<file path="src/rtl/plic_lite_if.sv">
// plic_lite_if: interrupt request, core handshake and 64-bit bus signals for plic_lite.
interface plic_lite_if #(parameter int NUM_SRC = 4);
    logic [NUM_SRC-1:0] irq_src;
    logic [3:0]         interrupt_vector;
    logic               interrupt_ack;
    logic [63:0]        bus_address;
    logic [63:0]        bus_write_data;
    logic               bus_write_enable;
    logic               bus_read_enable;
    logic [63:0]        bus_read_data;
    modport master (
        output irq_src, interrupt_ack, bus_address, bus_write_data, bus_write_enable, bus_read_enable,
        input  interrupt_vector, bus_read_data
    );
    modport slave (
        input  irq_src, interrupt_ack, bus_address, bus_write_data, bus_write_enable, bus_read_enable,
        output interrupt_vector, bus_read_data
    );
endinterface

</file>
<file path="src/rtl/plic_lite.sv">
// plic_lite: edge-triggered interrupt controller with fixed priority and claim/complete handshake.
module plic_lite #(
    parameter int          NUM_SRC   = 4,
    parameter logic [63:0] BASE_ADDR = 64'h0000_0000_0C00_0000
) (
    input logic        clk,
    input logic        reset,
    plic_lite_if.slave bus
);
    typedef enum logic [1:0] {IDLE, PRESENT, SERVICE} state_t;
    state_t             state_q;
    logic [NUM_SRC-1:0] src_q, pend_q, pend_d, en_q, cur_mask, rise;
    logic [3:0]         cur_q, vec_q, sel;
    logic [63:0]        rdata_q, rd_val, claimed;
    logic [4:0]         off;
    logic               hit, wr_en, wr_cmp, ack_ok, dis_cur, cmp_ok;
    assign off      = bus.bus_address[4:0];
    assign hit      = bus.bus_address[63:5] == BASE_ADDR[63:5];
    assign wr_en    = bus.bus_write_enable && hit && off == 5'h08;
    assign wr_cmp   = bus.bus_write_enable && hit && off == 5'h18;
    assign rise     = bus.irq_src & ~src_q;
    assign cur_mask = NUM_SRC'(1) << (cur_q - 4'd1);
    assign ack_ok   = state_q == PRESENT && bus.interrupt_ack;
    assign dis_cur  = wr_en && (cur_mask & bus.bus_write_data[NUM_SRC-1:0]) == '0;
    assign cmp_ok   = state_q == SERVICE && wr_cmp && bus.bus_write_data[3:0] == cur_q;
    // a new edge in the ack cycle must survive the clear
    assign pend_d   = (pend_q & ~(ack_ok ? cur_mask : '0)) | rise;
    assign claimed  = state_q == SERVICE ? 64'(cur_q) : 64'd0;
    always_comb begin
        sel = 4'd0;
        for (int i = NUM_SRC - 1; i >= 0; i--)
            if (pend_q[i] && en_q[i]) sel = 4'(i + 1);
    end
    always_comb begin
        rd_val = !hit         ? 64'd0 :
                 off == 5'h00 ? 64'(pend_q) :
                 off == 5'h08 ? 64'(en_q) :
                 off == 5'h10 ? claimed : 64'd0;
    end
    always_ff @(posedge clk) begin
        if (reset) begin
            state_q <= IDLE;
            src_q   <= '0;
            pend_q  <= '0;
            en_q    <= '0;
            cur_q   <= 4'd0;
            vec_q   <= 4'd0;
            rdata_q <= 64'd0;
        end else begin
            src_q  <= bus.irq_src;
            pend_q <= pend_d;
            if (wr_en) en_q <= bus.bus_write_data[NUM_SRC-1:0];
            if (bus.bus_read_enable) rdata_q <= rd_val;
            unique case (state_q)
                IDLE: if (sel != 4'd0) begin
                    state_q <= PRESENT;
                    cur_q   <= sel;
                    vec_q   <= sel;
                end
                PRESENT: if (ack_ok) begin
                    state_q <= SERVICE;
                    vec_q   <= 4'd0;
                end else if (dis_cur) begin
                    state_q <= IDLE;
                    cur_q   <= 4'd0;
                    vec_q   <= 4'd0;
                end
                SERVICE: if (cmp_ok) begin
                    state_q <= IDLE;
                    cur_q   <= 4'd0;
                end
                default: state_q <= IDLE;
            endcase
        end
    end
    assign bus.interrupt_vector = vec_q;
    assign bus.bus_read_data    = rdata_q;
endmodule

</file>
<file path="src/flat_wrapper.sv">
// flat-port wrapper written by rule: the top's interface ports become plain ports
module plic_lite_flat 
#(
    parameter int          NUM_SRC   = 4,
    parameter logic [63:0] BASE_ADDR = 64'h0000_0000_0C00_0000
)
  (clk, reset, bus_irq_src, bus_interrupt_ack, bus_bus_address, bus_bus_write_data, bus_bus_write_enable, bus_bus_read_enable, bus_interrupt_vector, bus_bus_read_data);
  plic_lite_if #(.NUM_SRC(NUM_SRC)) bus_i ();
  input logic clk;
  input logic reset;
  input wire logic [$bits(bus_i.irq_src)-1:0] bus_irq_src;
  input wire logic [$bits(bus_i.interrupt_ack)-1:0] bus_interrupt_ack;
  input wire logic [$bits(bus_i.bus_address)-1:0] bus_bus_address;
  input wire logic [$bits(bus_i.bus_write_data)-1:0] bus_bus_write_data;
  input wire logic [$bits(bus_i.bus_write_enable)-1:0] bus_bus_write_enable;
  input wire logic [$bits(bus_i.bus_read_enable)-1:0] bus_bus_read_enable;
  output wire logic [$bits(bus_i.interrupt_vector)-1:0] bus_interrupt_vector;
  output wire logic [$bits(bus_i.bus_read_data)-1:0] bus_bus_read_data;
  assign bus_i.irq_src = bus_irq_src;
  assign bus_i.interrupt_ack = bus_interrupt_ack;
  assign bus_i.bus_address = bus_bus_address;
  assign bus_i.bus_write_data = bus_bus_write_data;
  assign bus_i.bus_write_enable = bus_bus_write_enable;
  assign bus_i.bus_read_enable = bus_bus_read_enable;
  assign bus_interrupt_vector = bus_i.interrupt_vector;
  assign bus_bus_read_data = bus_i.bus_read_data;
  plic_lite #(.NUM_SRC(NUM_SRC), .BASE_ADDR(BASE_ADDR)) u_core (.clk(clk), .reset(reset), .bus(bus_i));
endmodule
</file>
<file path="config.mk">
export PLATFORM = asap7
export DESIGN_NAME = plic_lite_flat
export DESIGN_NICKNAME = d
export VERILOG_FILES = /design/src/rtl/plic_lite_if.sv /design/src/rtl/plic_lite.sv /design/src/flat_wrapper.sv
export SDC_FILE = /design/constraint.sdc
export NUM_CORES = 1
export LEC_CHECK = 0
export ABC_AREA = 1
export BUFFER_PORTS_ARGS = -buffer_cell BUFx2_ASAP7_75t_R
export CAP_MARGIN = 20
export CORE_ASPECT_RATIO = 0.9
export CORE_MARGIN = 1
export CORE_UTILIZATION = 44
export CORNER = BC
export CTS_CLUSTER_DIAMETER = 10
export DETAILED_ROUTE_END_ITERATION = 7
export GPL_TIMING_DRIVEN = 1
export PLACE_DENSITY = 0.88
export SLEW_MARGIN = 20
export SYNTH_ARGS = -nofsm -noshare
export SYNTH_HDL_FRONTEND = slang
export SYNTH_SLANG_ARGS = --single-unit
</file>
<file path="constraint.sdc">
# times in ps, capacitances in fF
create_clock -name clk -period 350 [get_ports clk]
set_input_delay 17.5 -clock clk [delete_from_list [all_inputs] [get_ports clk]]
set_output_delay 17.5 -clock clk [all_outputs]
set_load 5 [all_outputs]
</file>
* After elaboration in Yosys (flattened, before gate mapping)
Index checks and enable logic that the tools add are counted.
** Storage, ports and cells
- Memories :: 0
- Word-level logic and storage cells :: 69
- Bits in read-only memories :: 0
- Flip-flop bits (word level) :: 86
- RAM bits :: 0
- Latch bits :: 0
** Cells by class
- $lt $le $gt $ge :: 0
- Mux-type cells :: 22
- Shift operators :: 1
- Multipliers :: 0
- Divide/modulo/power cells :: 0
- Bitwise operators :: 6
- Reductions and logical operators :: 20
- Add/subtract/negate cells :: 1
- Equal/unequal tests :: 12
** Operators with widths (number)
- $mux W64 :: 4
- $eq A59 B23 Y1 const B :: 1
- $mux W4 :: 7
- $and A4 B4 Y4 :: 3
- $mux W3 :: 4
- $pmux W4 S3 :: 1
- $logic_and A1 B1 Y1 :: 11
- $eq A5 B5 Y1 const B :: 2
- $mux W2 :: 4
- $not A4 Y4 :: 2
- $pmux W4 S2 :: 1
- $ne A2 B1 Y1 const B :: 3
- $pmux W2 S3 :: 1
- $reduce_and A3 Y1 :: 2
- $eq A5 B4 Y1 const B :: 1
- $logic_not A5 Y1 :: 1
- $reduce_and A5 Y1 :: 1
- $eq A4 B4 Y1 :: 1
- $logic_not A4 Y1 :: 1
- $or A4 B4 Y4 :: 1
- $reduce_bool A4 Y1 :: 1
- $shl A1 B4 Y4 const A :: 1
- $sub A4 B1 Y4 const B :: 1
- $ne A3 B1 Y1 const B :: 1
- 6 further kinds :: 6

* Longest topological paths before layout
Gate-level depths: netlist of the first run.
- Word-level depth :: 8
- Depth in mapped cells :: 11
- Depth with buffers taken out :: 11

* Worst setup path after synthesis of the first run
OpenSTA, ideal clock, no wires.
- Kind :: register to register
- Start :: reg u_core.cur_q[0]
- End :: reg u_core.vec_q[0], in the netlist u_core.bus.interrupt_vector[0]
- Data required time :: 340.9 ps
- Stages on the path, launching flop included :: 9
- Library setup time :: 9.1 ps
- Arrival :: 196.5 ps
- Period minus slack after synthesis :: 205.5 ps
- Setup slack :: 144.5 ps
- Cells stage by stage :: DFFHQNx1 -> INVx1 -> AND4x1 -> OR4x1 -> INVx1 -> AOI21x1 -> AOI21x1 -> AND2x2 -> NOR2x2
** On the way
- Longest elaborated chain between the ends :: 7
** Ends and longest elaborated chain
- start, declared :: RTL line plic_lite.sv:13 : logic [3:0] cur_q, vec_q, sel;
- start signal, assigned :: RTL line plic_lite.sv:57 : cur_q <= sel;
- $sub A4 B1 Y4 :: RTL line plic_lite.sv:22 : assign cur_mask = NUM_SRC'(1) << (cur_q - 4'd1);
- $shl A1 B4 Y4 :: RTL line plic_lite.sv:22
- $and A4 B4 Y4 :: RTL line plic_lite.sv:24 : assign dis_cur = wr_en && (cur_mask & bus.bus_write_data[NUM_SRC-1:0]) == '0;
- $logic_not A4 Y1 :: RTL line plic_lite.sv:24
- $logic_and A1 B1 Y1 :: RTL line plic_lite.sv:24
- $ne A3 B1 Y1 (no line)
- $reduce_and A3 Y1 (no line)
- end signal, assigned :: RTL line plic_lite.sv:58 : vec_q <= sel;
- end, declared :: RTL line plic_lite.sv:13
No other way between the ends.
A chain may end at the register's enable or synchronous reset.

* Worst setup path after layout of the first run
Ends and elaborated chain as after synthesis.

==> results of run 1 <==
## cells by family after synthesis
| family | Yosys count | share of synthesized area [%] |
|---|---|---|
| buffers and inverters | 100 | 20.40 |
| AND/OR/NAND/NOR | 132 | 42.19 |
| other | 1 | 0.1437 |
| AO/OA/AOI/OAI | 39 | 14.27 |
| flip-flops | 24 | 22.99 |
## area by class of cell
class / count / area, um2 / share of cell area (%)
Clock buffer: 4 / 0.3353 / 0.9080
Inverter: 37 / 1.618 / 4.382
Multi-Input combinational cell: 171 / 17.19 / 46.55
Sequential cell: 24 / 6.998 / 18.95
Tap cell: 56 / 1.633 / 4.422
Tie cell: 61 / 2.668 / 7.225
Timing Repair Buffer: 89 / 6.488 / 17.57
## Yosys cell counts (2+ instances only)
cell type / count / area share, %
AND4x1: 5 / 1.7
INVx1: 37 / 5.3
AO21x1: 10 / 2.9
NAND3x1: 3 / 1.6
AND2x2: 16 / 4.6
NAND2x2: 3 / 1.4
NOR2x2: 5 / 2.4
NOR2x1: 51 / 15
OR3x4: 3 / 1.3
NAND2x1: 29 / 8.3
DFFHQNx1: 24 / 23
OR2x2: 2 / 0.57
AOI21x1: 12 / 4.6
OAI21x1: 8 / 3.1
OR4x1: 5 / 1.7
AO32x1: 4 / 1.5
BUFx2: 63 / 15
OA21x2: 2 / 0.67
AND3x1: 6 / 1.7
OR5x1: 2 / 0.77
## report_power, final
| part | internal, mW | total [mW] | switching [mW] |
|---|---|---|---|
| combinational | 0.0227 | 0.0684 | 0.0456 |
| sequential | 0.105 | 0.108 | 0.00253 |
| clock | 0.0186 | 0.0514 | 0.0327 |
## worst reg2reg max path, stage by stage, from the launching register on
cell and delay [ps]:
DFFHQNx1 59, INVx1 27, AND4x1 18, OR4x1 32, INVx1 11, AOI21x1 12
AOI21x1 32, OAI21x1 17, NOR2x2 9
## through the flow
step,utilization [%],power (mW),instances
floorplan,-,0.1697,356
global placement,55.01,0.1773,432
detailed placement,55.01,0.1779,432
CTS,56.08,0.2276,441
global route,56.19,0.2342,442
finish,56.19,0.2275,442
## worst max-delay path by stage
stage / startpoint / to / slack [ps] / cells after the start
6_report: u_core.cur_q[0]$_SDFFE_PP0P_ / u_core.bus.interrupt_vector[0]$_SDFFE_PP0P_ / 124 / 8
5_1_grt: u_core.cur_q[0]$_SDFFE_PP0P_ / u_core.bus.interrupt_vector[2]$_SDFFE_PP0P_ / 118 / 8
4_1_cts: u_core.cur_q[0]$_SDFFE_PP0P_ / u_core.bus.interrupt_vector[0]$_SDFFE_PP0P_ / 125 / 8
3_5_place_dp: u_core.cur_q[0]$_SDFFE_PP0P_ / u_core.bus.interrupt_vector[0]$_SDFFE_PP0P_ / 127 / 8
3_3_place_gp: u_core.cur_q[0]$_SDFFE_PP0P_ / u_core.bus.interrupt_vector[2]$_SDFFE_PP0P_ / 130 / 8
2_1_floorplan: u_core.cur_q[0]$_SDFFE_PP0P_ / u_core.bus.interrupt_vector[0]$_SDFFE_PP0P_ / 144 / 8
## layer usage
metal / vias up / global-route usage [%] / part of all wire, %
M1: 994 / - / -
M2: 1107 / 13.37 / 30
M3: 205 / 14.51 / 42
M4: 95 / 3.964 / 15
M5: 0 / 5.257 / 13
M6: 0 / 0 / 0
M7: - / 0 / 0
## registers in the layout, summed over array words and instances (netlist names)
name and count:
u_core.bus.bus_read_data 4, u_core.cur_q 3, u_core.pend_q 4, u_core.bus.interrupt_vector 3, u_core.en_q 4, u_core.state_q 2
u_core.src_q 4
==> results.py, run 1 <==
metrics = {
    "status": {
        "outcome": "completed",
    },
    "cells_and_area": {
        "mostFrequentLayoutCells": "BUFx2, TIELOx1, NOR2x1, INVx1, NAND2x1",
        "finalNetCount": 524,
        "fin_area_um2": 36.93,
        "area_growth_pct": 21.31,
        "final_common_cell": "BUFx2",
        "n_antenna_cell": 0,
        "nFillCells": 372,
        "drive_gt1_share_pct": 32.38,
    },
    "sta": {
        "fin_crit_sh_pct": 64.61,
        "min_period_ps": 226.1,
        "fin_tns_setup_ps": 0,
        "worstMarginPinSlew_ps": 91.79,
        "slew-limit-headroom_pct": 71.32,
        "clock-skew-final_ps": 3.179,
        "setup_viol": 0,
        "rsz0062_at_grt": "no",
        "report.final.slew_viol_count": 0,
        "whs_ps": 1.191,
        "setup_slack_ps": 123.9,
        "fmax_ghz": 4.422,
        "finalHoldViolCount": 0,
    },
    "worst_setup_path": {
        "critical_path.max_fanout": 9,
        "arrival_ps": 255,
        "r2r_end": "u_core.bus.interrupt_vector[0]$_SDFFE_PP0P_",
        "max_stage_delay_ps": 59,
        "crit_type": "register to register",
        "r2r-start": "u_core.cur_q[0]$_SDFFE_PP0P_",
        "timing.critical_path.buf_inv": 2,
        "required_ps": 379,
        "worstPathCellList": "INVx1 -> AND4x1 -> OR4x1 -> INVx1 -> AOI21x1 -> AOI21x1 -> OAI21x1 -> NOR2x2",
        "start_kind": "register",
        "cp_top_family": "compound AO/OA/AOI/OAI gates",
        "crit_slowest_cell": "DFFHQNx1",
        "rrSetupSlack_ps": 124,
        "cp-end-kind": "register",
        "reg2reg_depth": 8,
    },
    "placement": {
        "io_buffers": 83,
        "post-place-ws_ps": 127.1,
        "place.gp.congestion": 0.4916,
        "dp_hpwl_um": 567.8,
        "place_area_um2": 36.16,
    },
    "synthesis": {
        "syn_inst": 296,
        "synth-seq-area-share_pct": 22.99,
        "ys_warn_count": 1,
        "synth_area_um2": 30.44,
        "post_synth_num_cell_types": 26,
        "ys.flop_type": "DFFHQNx1",
        "syn_avg_cell_area_um2": 0.1028,
        "yosys_register_bits": 24,
        "async_flop_share_pct": 0,
    },
    "drt": {
        "m4_length_um": 95,
        "dr.pass1.iters": 3,
        "wirelength_m2_um": 190,
        "avgRoutedWirePerCell_um": 1.450,
        "drc": 0,
        "dr_total_vias": 2401,
        "dr_wl_m3_um": 270,
        "drtIter0Drc": 16,
        "antenna_left": 0,
        "wirelength_um": 641,
        "viasPerCell": 5.432,
    },
    "global_routing": {
        "grt_pass1_wl_um": 1029,
        "track_usage_pct": 7.519,
        "grt_max_degree": 17,
        "overflow": 0,
        "grt_pass1_vias": 2507,
    },
    "cts": {
        "root_buffer": "BUFx2",
        "ctsResizeCount": 0,
        "cts_tree": "done",
        "cts_setup_buffers": 0,
        "clk_latency_ps": 38,
        "htree_levels": 1,
        "clkTransAtPathRegs_ps": 31,
        "cts_buffer_depth": 2,
        "cts_sinks": 24,
        "cts_buffers": 3,
        "ctsHoldBuffers": 5,
    },
    "floorplan": {
        "ioPinCount": 205,
        "coreArea_um2": 65.73,
        "die_h_um": 9.890,
        "start_util_pct": 46.32,
        "fp.dieW_um": 10.77,
        "dieArea_um2": 106.5,
        "rows": 28,
    },
    "power": {
        "power_density_mw_per_mm2": 6159,
        "p_leak_nw": 20.79,
        "vdd_ir_drop_max_v": 0.001511,
    },
    "run": {
        "maxCapViolations": 0,
    },
    "min_path": {
        "min_to": "u_core.src_q[2]$_SDFF_PP0_",
        "hold_path_class": "input pin to register",
        "hold_start": "bus_irq_src[2]",
        "hold_path_depth": 3,
    },
}
Note: power is estimated with default switching activity, not from simulation.
==> inputs of run 2 (changes only) <==
--- a/config.mk
+++ b/config.mk
@@ -10,12 +10,12 @@
 export CAP_MARGIN = 20
 export CORE_ASPECT_RATIO = 0.9
 export CORE_MARGIN = 1
-export CORE_UTILIZATION = 44
+export CORE_UTILIZATION = 37
 export CORNER = BC
 export CTS_CLUSTER_DIAMETER = 10
 export DETAILED_ROUTE_END_ITERATION = 7
 export GPL_TIMING_DRIVEN = 1
-export PLACE_DENSITY = 0.88
+export PLACE_DENSITY = 0.79
 export SLEW_MARGIN = 20
 export SYNTH_ARGS = -nofsm -noshare
 export SYNTH_HDL_FRONTEND = slang
==> constraint.sdc (replaced) <==
# times in ps, capacitances in fF
create_clock -name clk -period 182 [get_ports clk]
set_input_delay 9.1 -clock clk [delete_from_list [all_inputs] [get_ports clk]]
set_output_delay 9.1 -clock clk [all_outputs]
set_load 5 [all_outputs]
==> run 2 against run 1 <==
The flow now finishes with violations (negative setup slack). Sequential share of layout area down 1.5 points. First-iteration DRC count up 110%. Clock-buffer cell count down 1. Core utilization down 5.4 points. Critical endpoint is now u_core.cur_q[1]$_SDFFE_PP0P_. Largest cell class unchanged. Largest power group unchanged.
==> results.py, run 2 (synthesized netlist as in run 1, its figures left out) <==
metrics = {
    "status": {
        "outcome": "finished with violations",
        "violations": "negative setup slack",
    },
    "drt": {
        "m4_length_um": 72,
        "wirelength_m2_um": 230,
        "viasPerCell": 5.345,
        "dr_total_vias": 2587,
        "avgRoutedWirePerCell_um": 1.366,
        "dr_wl_m3_um": 263,
        "antenna_left": 0,
        "wirelength_um": 661,
        "drc": 0,
        "dr.pass1.iters": 2,
        "drtIter0Drc": 34,
    },
    "sta": {
        "slew-limit-headroom_pct": 71.75,
        "min_period_ps": 191.8,
        "setup_viol": 8,
        "fin_crit_sh_pct": 105.4,
        "worstMarginPinSlew_ps": 90.41,
        "fmax_ghz": 5.215,
        "rsz0062_at_grt": "yes",
        "finalHoldViolCount": 0,
        "report.final.slew_viol_count": 0,
        "clock-skew-final_ps": 3.188,
        "setup_slack_ps": -9.770,
    },
    "worst_setup_path": {
        "required_ps": 213,
        "start_kind": "register",
        "arrival_ps": 223,
        "cp-end-kind": "register",
        "critical_path.max_fanout": 6,
        "max_stage_delay_ps": 56,
        "crit_top_cell": "AOI21x1",
        "worstPathCellList": "INVx3 -> AND4x1 -> OR4x1 -> INVx1 -> AOI21x1 -> AOI21x1 -> BUFx3 -> NAND2x1 -> AOI21x1",
        "reg2reg_depth": 9,
        "crit_slowest_cell": "DFFHQNx2",
        "crit_type": "register to register",
        "cp-startpoint": "u_core.cur_q[0]$_SDFFE_PP0P_",
        "r2r-start": "u_core.cur_q[0]$_SDFFE_PP0P_",
    },
    "power": {
        "p_switching_uw": 160.5,
        "power_density_mw_per_mm2": 10890,
        "p_sw_share_pct": 36.49,
        "p_int_uw": 279.4,
        "p_comb_share_pct": 32.5,
        "p_leak_nw": 24.74,
        "clkPwrFrac_pct": 20.9,
        "vdd_ir_drop_max_v": 0.003733,
        "seqPwrFrac_pct": 46.6,
    },
    "cells_and_area": {
        "nFillCells": 467,
        "final_core_util_pct": 50.77,
        "finalNetCount": 560,
        "mostFrequentLayoutCells": "BUFx2, TIELOx1, NOR2x1, INVx1, NAND2x1",
        "area_growth_pct": 32.66,
        "final_cell_count_no_fill": 484,
        "drive_gt1_share_pct": 39.81,
        "final_common_cell": "BUFx2",
        "fin_area_um2": 40.39,
        "n_antenna_cell": 0,
    },
    "placement": {
        "dp_cells": 462,
        "dp_hpwl_um": 591.6,
        "io_buffers": 83,
        "place_area_um2": 38.59,
        "place.gp.congestion": 0.5069,
    },
    "floorplan": {
        "fp.dieW_um": 11.56,
        "ioPinCount": 205,
        "start_util_pct": 38.27,
        "dieArea_um2": 122.6,
        "coreArea_um2": 79.55,
        "die_h_um": 10.61,
        "rows": 31,
    },
    "cts": {
        "htree_levels": 1,
        "cts_buffers": 3,
        "clk_latency_ps": 38,
        "cts_tree": "done",
        "cts_sinks": 24,
        "clkTransAtPathRegs_ps": 33,
        "cts_buffer_depth": 2,
        "root_buffer": "BUFx2",
    },
    "global_routing": {
        "grt_max_degree": 17,
        "grt_pass1_wl_um": 1045,
        "grt_pass1_vias": 2573,
        "track_usage_pct": 6.361,
        "overflow": 0,
    },
    "min_path": {
        "hold_start": "bus_irq_src[1]",
        "hold_path_class": "input pin to register",
        "hold_path_depth": 4,
    },
    "run": {
        "maxCapViolations": 0,
    },
}
-- run 2: cell count changes in the layout (fill, tap and decap cells not counted) --
cell / change
BUFx6f: +2
DFFHQNx1: -3
BUFx3: +23
BUFx2: +10
INVx3: +3
DFFHQNx2: +3
NAND2x2: +1
NAND2x1: -1
INVx1: -3
INVx2: +1
-- run 2: layout make-up --
type | instances | area, um2 | area share (%)
repair buffers | 125 | 9.637 | 23.86
tie cells | 61 | 2.668 | 6.606
clock buffers | 3 | 0.2187 | 0.5415
clock inverters | 1 | 0.07290 | 0.1805
flip-flops and latches | 24 | 7.042 | 17.44
multi-input cells | 171 | 17.25 | 42.71
inverters | 37 | 1.691 | 4.188
well taps | 62 | 1.808 | 4.477
-- run 2: metrics by stage --
| step | hold WS, ps | power (mW) | setup WS (ps) | TNS [ps] |
|---|---|---|---|---|
| final | 4.294 | 0.4400 | -9.770 | -55.49 |
| after floorplan | 11.84 | 0.3263 | -13.84 | -63.79 |
| after global routing | 2.248 | 0.4528 | -15.61 | -101.2 |
| after global placement | 23.73 | 0.3460 | -9.886 | -56.26 |
| after CTS | 0.1544 | 0.4394 | -8.944 | -46.21 |
| after detailed placement | 23.84 | 0.3470 | -10.53 | -59.24 |
-- run 2: worst paths after layout --
path,end,slack [ps]
setup / recovery,u_core.cur_q[1]$_SDFFE_PP0P_,-10
hold / removal,u_core.src_q[1]$_SDFF_PP0_,4
setup reg to reg,u_core.cur_q[1]$_SDFFE_PP0P_,-10
hold reg to reg,u_core.pend_q[3]$_SDFF_PP0_,36
-- run 2: timing repair --
item                                   in CTS  in global routing
setup endpoints to repair                   6                  8
setup buffers                               1                  1
gates cloned                                0                  0
pin swaps                                  10                  2
endpoints found under the hold margin      20                  1
hold buffers                               15                  1
resized for setup                           0                  3
-- run 2: critical path, delay by kind of cell, from the launching register on --
kind | cells | cell delay [ps]
flops | 1 | 56
simple gates | 3 | 51
buf+inv | 3 | 39
compound gates | 3 | 37
-- run 2: power groups by stage --
| stage | Sequential (mW) | Clock, mW | Combinational [mW] |
|---|---|---|---|
| after detailed placement | 0.213 | 0 | 0.134 |
| after global routing | 0.206 | 0.0983 | 0.149 |
| after CTS | 0.205 | 0.0928 | 0.141 |
| after floorplan | 0.214 | 0 | 0.112 |
| after global placement | 0.213 | 0 | 0.133 |
| final | 0.205 | 0.0918 | 0.143 |
-- run 2: metal layers --
layer  track usage [%]  part of all wire (%)
M7                   0                     0
M6                   0                     0
M5               4.580                    14
M4               2.463                    11
M3               11.11                    40
M2               13.40                    35
==> inputs of run 3 (changes only) <==
--- a/config.mk
+++ b/config.mk
@@ -5,12 +5,11 @@
 export SDC_FILE = /design/constraint.sdc
 export NUM_CORES = 1
 export LEC_CHECK = 0
-export ABC_AREA = 1
 export BUFFER_PORTS_ARGS = -buffer_cell BUFx2_ASAP7_75t_R
 export CAP_MARGIN = 20
 export CORE_ASPECT_RATIO = 0.9
 export CORE_MARGIN = 1
-export CORE_UTILIZATION = 37
+export CORE_UTILIZATION = 35
 export CORNER = BC
 export CTS_CLUSTER_DIAMETER = 10
 export DETAILED_ROUTE_END_ITERATION = 7
==> run 3 against run 2 <==
The run now ends clean. Critical path depth decreased by 3. Clock power decreased by 13%. Critical path type unchanged. Fmax increased by 6.7%. Power decreased by 6.7%. Sequential power about the same. Clock skew increased by 0.29 ps. Worst setup slack improved by 12 ps. Critical endpoint is now u_core.cur_q[2]$_SDFFE_PP0P_. Sequential share of layout area increased by 2.8 points. Clock-buffer cell count unchanged.
==> results.py, run 3 <==
metrics = {
    "status": {
        "outcome": "completed",
    },
    "worst_setup_path": {
        "arrival_ps": 218,
        "required_ps": 220,
        "rrSetupSlack_ps": 2,
        "cp-end-kind": "register",
        "crit_type": "register to register",
        "r2r-start": "u_core.cur_q[1]$_SDFFE_PP0P_",
        "start_kind": "register",
        "critical_path.max_fanout": 7,
        "reg2reg_depth": 6,
        "r2r_end": "u_core.cur_q[2]$_SDFFE_PP0P_",
    },
    "global_routing": {
        "grt_max_degree": 18,
        "grt_pass1_vias": 2442,
        "grt_pass1_wl_um": 992,
        "overflow": 0,
        "track_usage_pct": 6.581,
    },
    "min_path": {
        "hold_path_class": "input pin to register",
        "hold_path_depth": 3,
        "hold_start": "bus_bus_read_enable",
        "min_to": "u_core.bus.bus_read_data[1]$_SDFFE_PP0P_",
    },
    "cells_and_area": {
        "area_growth_pct": 32.39,
        "final_core_util_pct": 47.36,
        "final_common_cell": "BUFx2",
        "finalNetCount": 495,
        "fin_area_um2": 34.80,
        "drive_gt1_share_pct": 45.51,
        "mostFrequentLayoutCells": "BUFx2, TIELOx1, INVx1, DFFHQNx1, BUFx3",
        "n_antenna_cell": 0,
    },
    "drt": {
        "drtIter0Drc": 44,
        "drc": 0,
        "wirelength_um": 635,
        "dr.pass1.iters": 2,
        "antenna_left": 0,
        "viasPerCell": 5.639,
        "avgRoutedWirePerCell_um": 1.526,
        "dr_total_vias": 2346,
    },
    "power": {
        "p_leak_nw": 21.24,
        "p_total_uw": 410.5,
        "vdd_ir_drop_max_v": 0.003335,
        "power_density_mw_per_mm2": 11800,
    },
    "synthesis": {
        "ys.flop_type": "DFFHQNx1",
        "post_synth_num_cell_types": 29,
        "yosys_register_bits": 24,
        "ys_warn_count": 1,
        "syn_avg_cell_area_um2": 0.1082,
        "synth_common_cells": "BUFx2, INVx1, DFFHQNx1",
        "async_flop_share_pct": 0,
        "yosys.area.top_type": "DFFHQNx1",
        "syn_inst": 243,
        "synth_most_common_cell": "BUFx2",
        "synth_largest_type_area_fraction_pct": 26.62,
        "synth.top_cells.by_area": "DFFHQNx1, BUFx2, OR4x1",
        "synth_area_um2": 26.29,
        "synth-seq-area-share_pct": 26.62,
    },
    "floorplan": {
        "fp.dieW_um": 11.14,
        "dieArea_um2": 113.8,
        "die_h_um": 10.22,
        "coreArea_um2": 73.48,
        "rows": 30,
        "start_util_pct": 35.77,
        "ioPinCount": 205,
    },
    "cts": {
        "cts_tree": "done",
        "clk_latency_ps": 36,
        "cts_sinks": 24,
        "cts_buffer_depth": 2,
        "htree_levels": 1,
        "root_buffer": "BUFx2",
        "clkTransAtPathRegs_ps": 29,
        "cts_buffers": 3,
    },
    "sta": {
        "setup_slack_ps": 2.253,
        "worstMarginPinSlew_ps": 80.26,
        "fmax_ghz": 5.563,
        "fin_crit_sh_pct": 98.76,
        "finalHoldViolCount": 0,
        "setup_viol": 0,
        "min_period_ps": 179.7,
        "clock-skew-final_ps": 3.476,
        "report.final.slew_viol_count": 0,
        "slew-limit-headroom_pct": 74.92,
        "rsz0062_at_grt": "yes",
    },
    "placement": {
        "place_area_um2": 33.43,
        "post-place-ws_ps": -18.57,
        "io_buffers": 83,
        "place.gp.congestion": 0.5357,
        "dp_hpwl_um": 561.1,
    },
    "run": {
        "maxCapViolations": 0,
    },
}
run 3: repair_timing:
item                       4_1_cts  5_1_grt
hold buffers                    14        0
setup endpoints to repair        4        3
resized for setup                2        1
pin swaps                        3        1
hold endpoints to repair        14        0
setup buffers                    0        1
run 3: metal layers:
layer  track usage [%]  vias to the layer above  wire (um)
M1                   -                      938          -
M2               14.34                     1119        218
M3               11.32                      207        250
M4               3.873                       82         93
M5               2.937                        0         72
M6                   0                        0          0
M7                   0                        -          0
run 3: cell families (layout without fill, tap and decap cells):
| logic type | after synthesis | after routing | share of synthesized area, % |
|---|---|---|---|
| xor gates and xnor gates | 3 | 3 | 1.830 |
| and+or+nand+nor | 80 | 80 | 29.06 |
| AOI/OAI and AO/OA | 38 | 38 | 17.58 |
| other | 1 | 61 | 0.1664 |
| DFF | 24 | 24 | 26.62 |
| buffers and inverters | 97 | 150 | 24.74 |
run 3: how the worst max path moves through the flow:
| stage | from | endpoint | cells after the start |
|---|---|---|---|
| 4_1_cts | u_core.cur_q[1]$_SDFFE_PP0P_ | u_core.cur_q[0]$_SDFFE_PP0P_ | 6 |
| 5_1_grt | u_core.cur_q[1]$_SDFFE_PP0P_ | u_core.cur_q[0]$_SDFFE_PP0P_ | 6 |
| 2_1_floorplan | u_core.pend_q[0]$_SDFF_PP0_ | u_core.bus.interrupt_vector[0]$_SDFFE_PP0P_ | 6 |
| 6_report | u_core.cur_q[1]$_SDFFE_PP0P_ | u_core.cur_q[2]$_SDFFE_PP0P_ | 6 |
| 3_3_place_gp | bus_bus_address[6] | u_core.bus.interrupt_vector[1]$_SDFFE_PP0P_ | 8 |
| 3_5_place_dp | bus_bus_address[6] | u_core.bus.interrupt_vector[0]$_SDFFE_PP0P_ | 8 |
run 3: through the flow:
step | hold slack, ps | setup TNS [ps] | std cells
final | 3.903 | 0 | 416
after global routing | 3.208 | -5.653 | 416
after CTS | 3.640 | 0 | 415
after detailed placement | 24.81 | -213.8 | 398
after global placement | 24.69 | -187.4 | 398
after floorplan | 12.60 | -21.30 | 303
run 3: power breakdown:
group	total [mW]	leakage (nW)	switching (mW)	internal, mW
clock	0.0800	0.130	0.0573	0.0227
combinational	0.126	17.1	0.0789	0.0466
sequential	0.205	4.00	0.00277	0.202
run 3: cell type report:
type | count | area (um2)
tie | 61 | 2.668
sequential | 24 | 7.028
multi-input combinational | 121 | 12.74
fill | 385 | 38.68
tap | 60 | 1.750
clock buffer | 3 | 0.2187
timing repair buffer | 120 | 9.200
inverter | 27 | 1.196
run 3: critical path, cell delays in order (launching register included):
cell and delay, ps:
DFFHQNx2 58, XOR2x2 29, AND5x1 32, AO32x1 20
NAND2x1 8, AOI211x1 21, OAI21x1 10
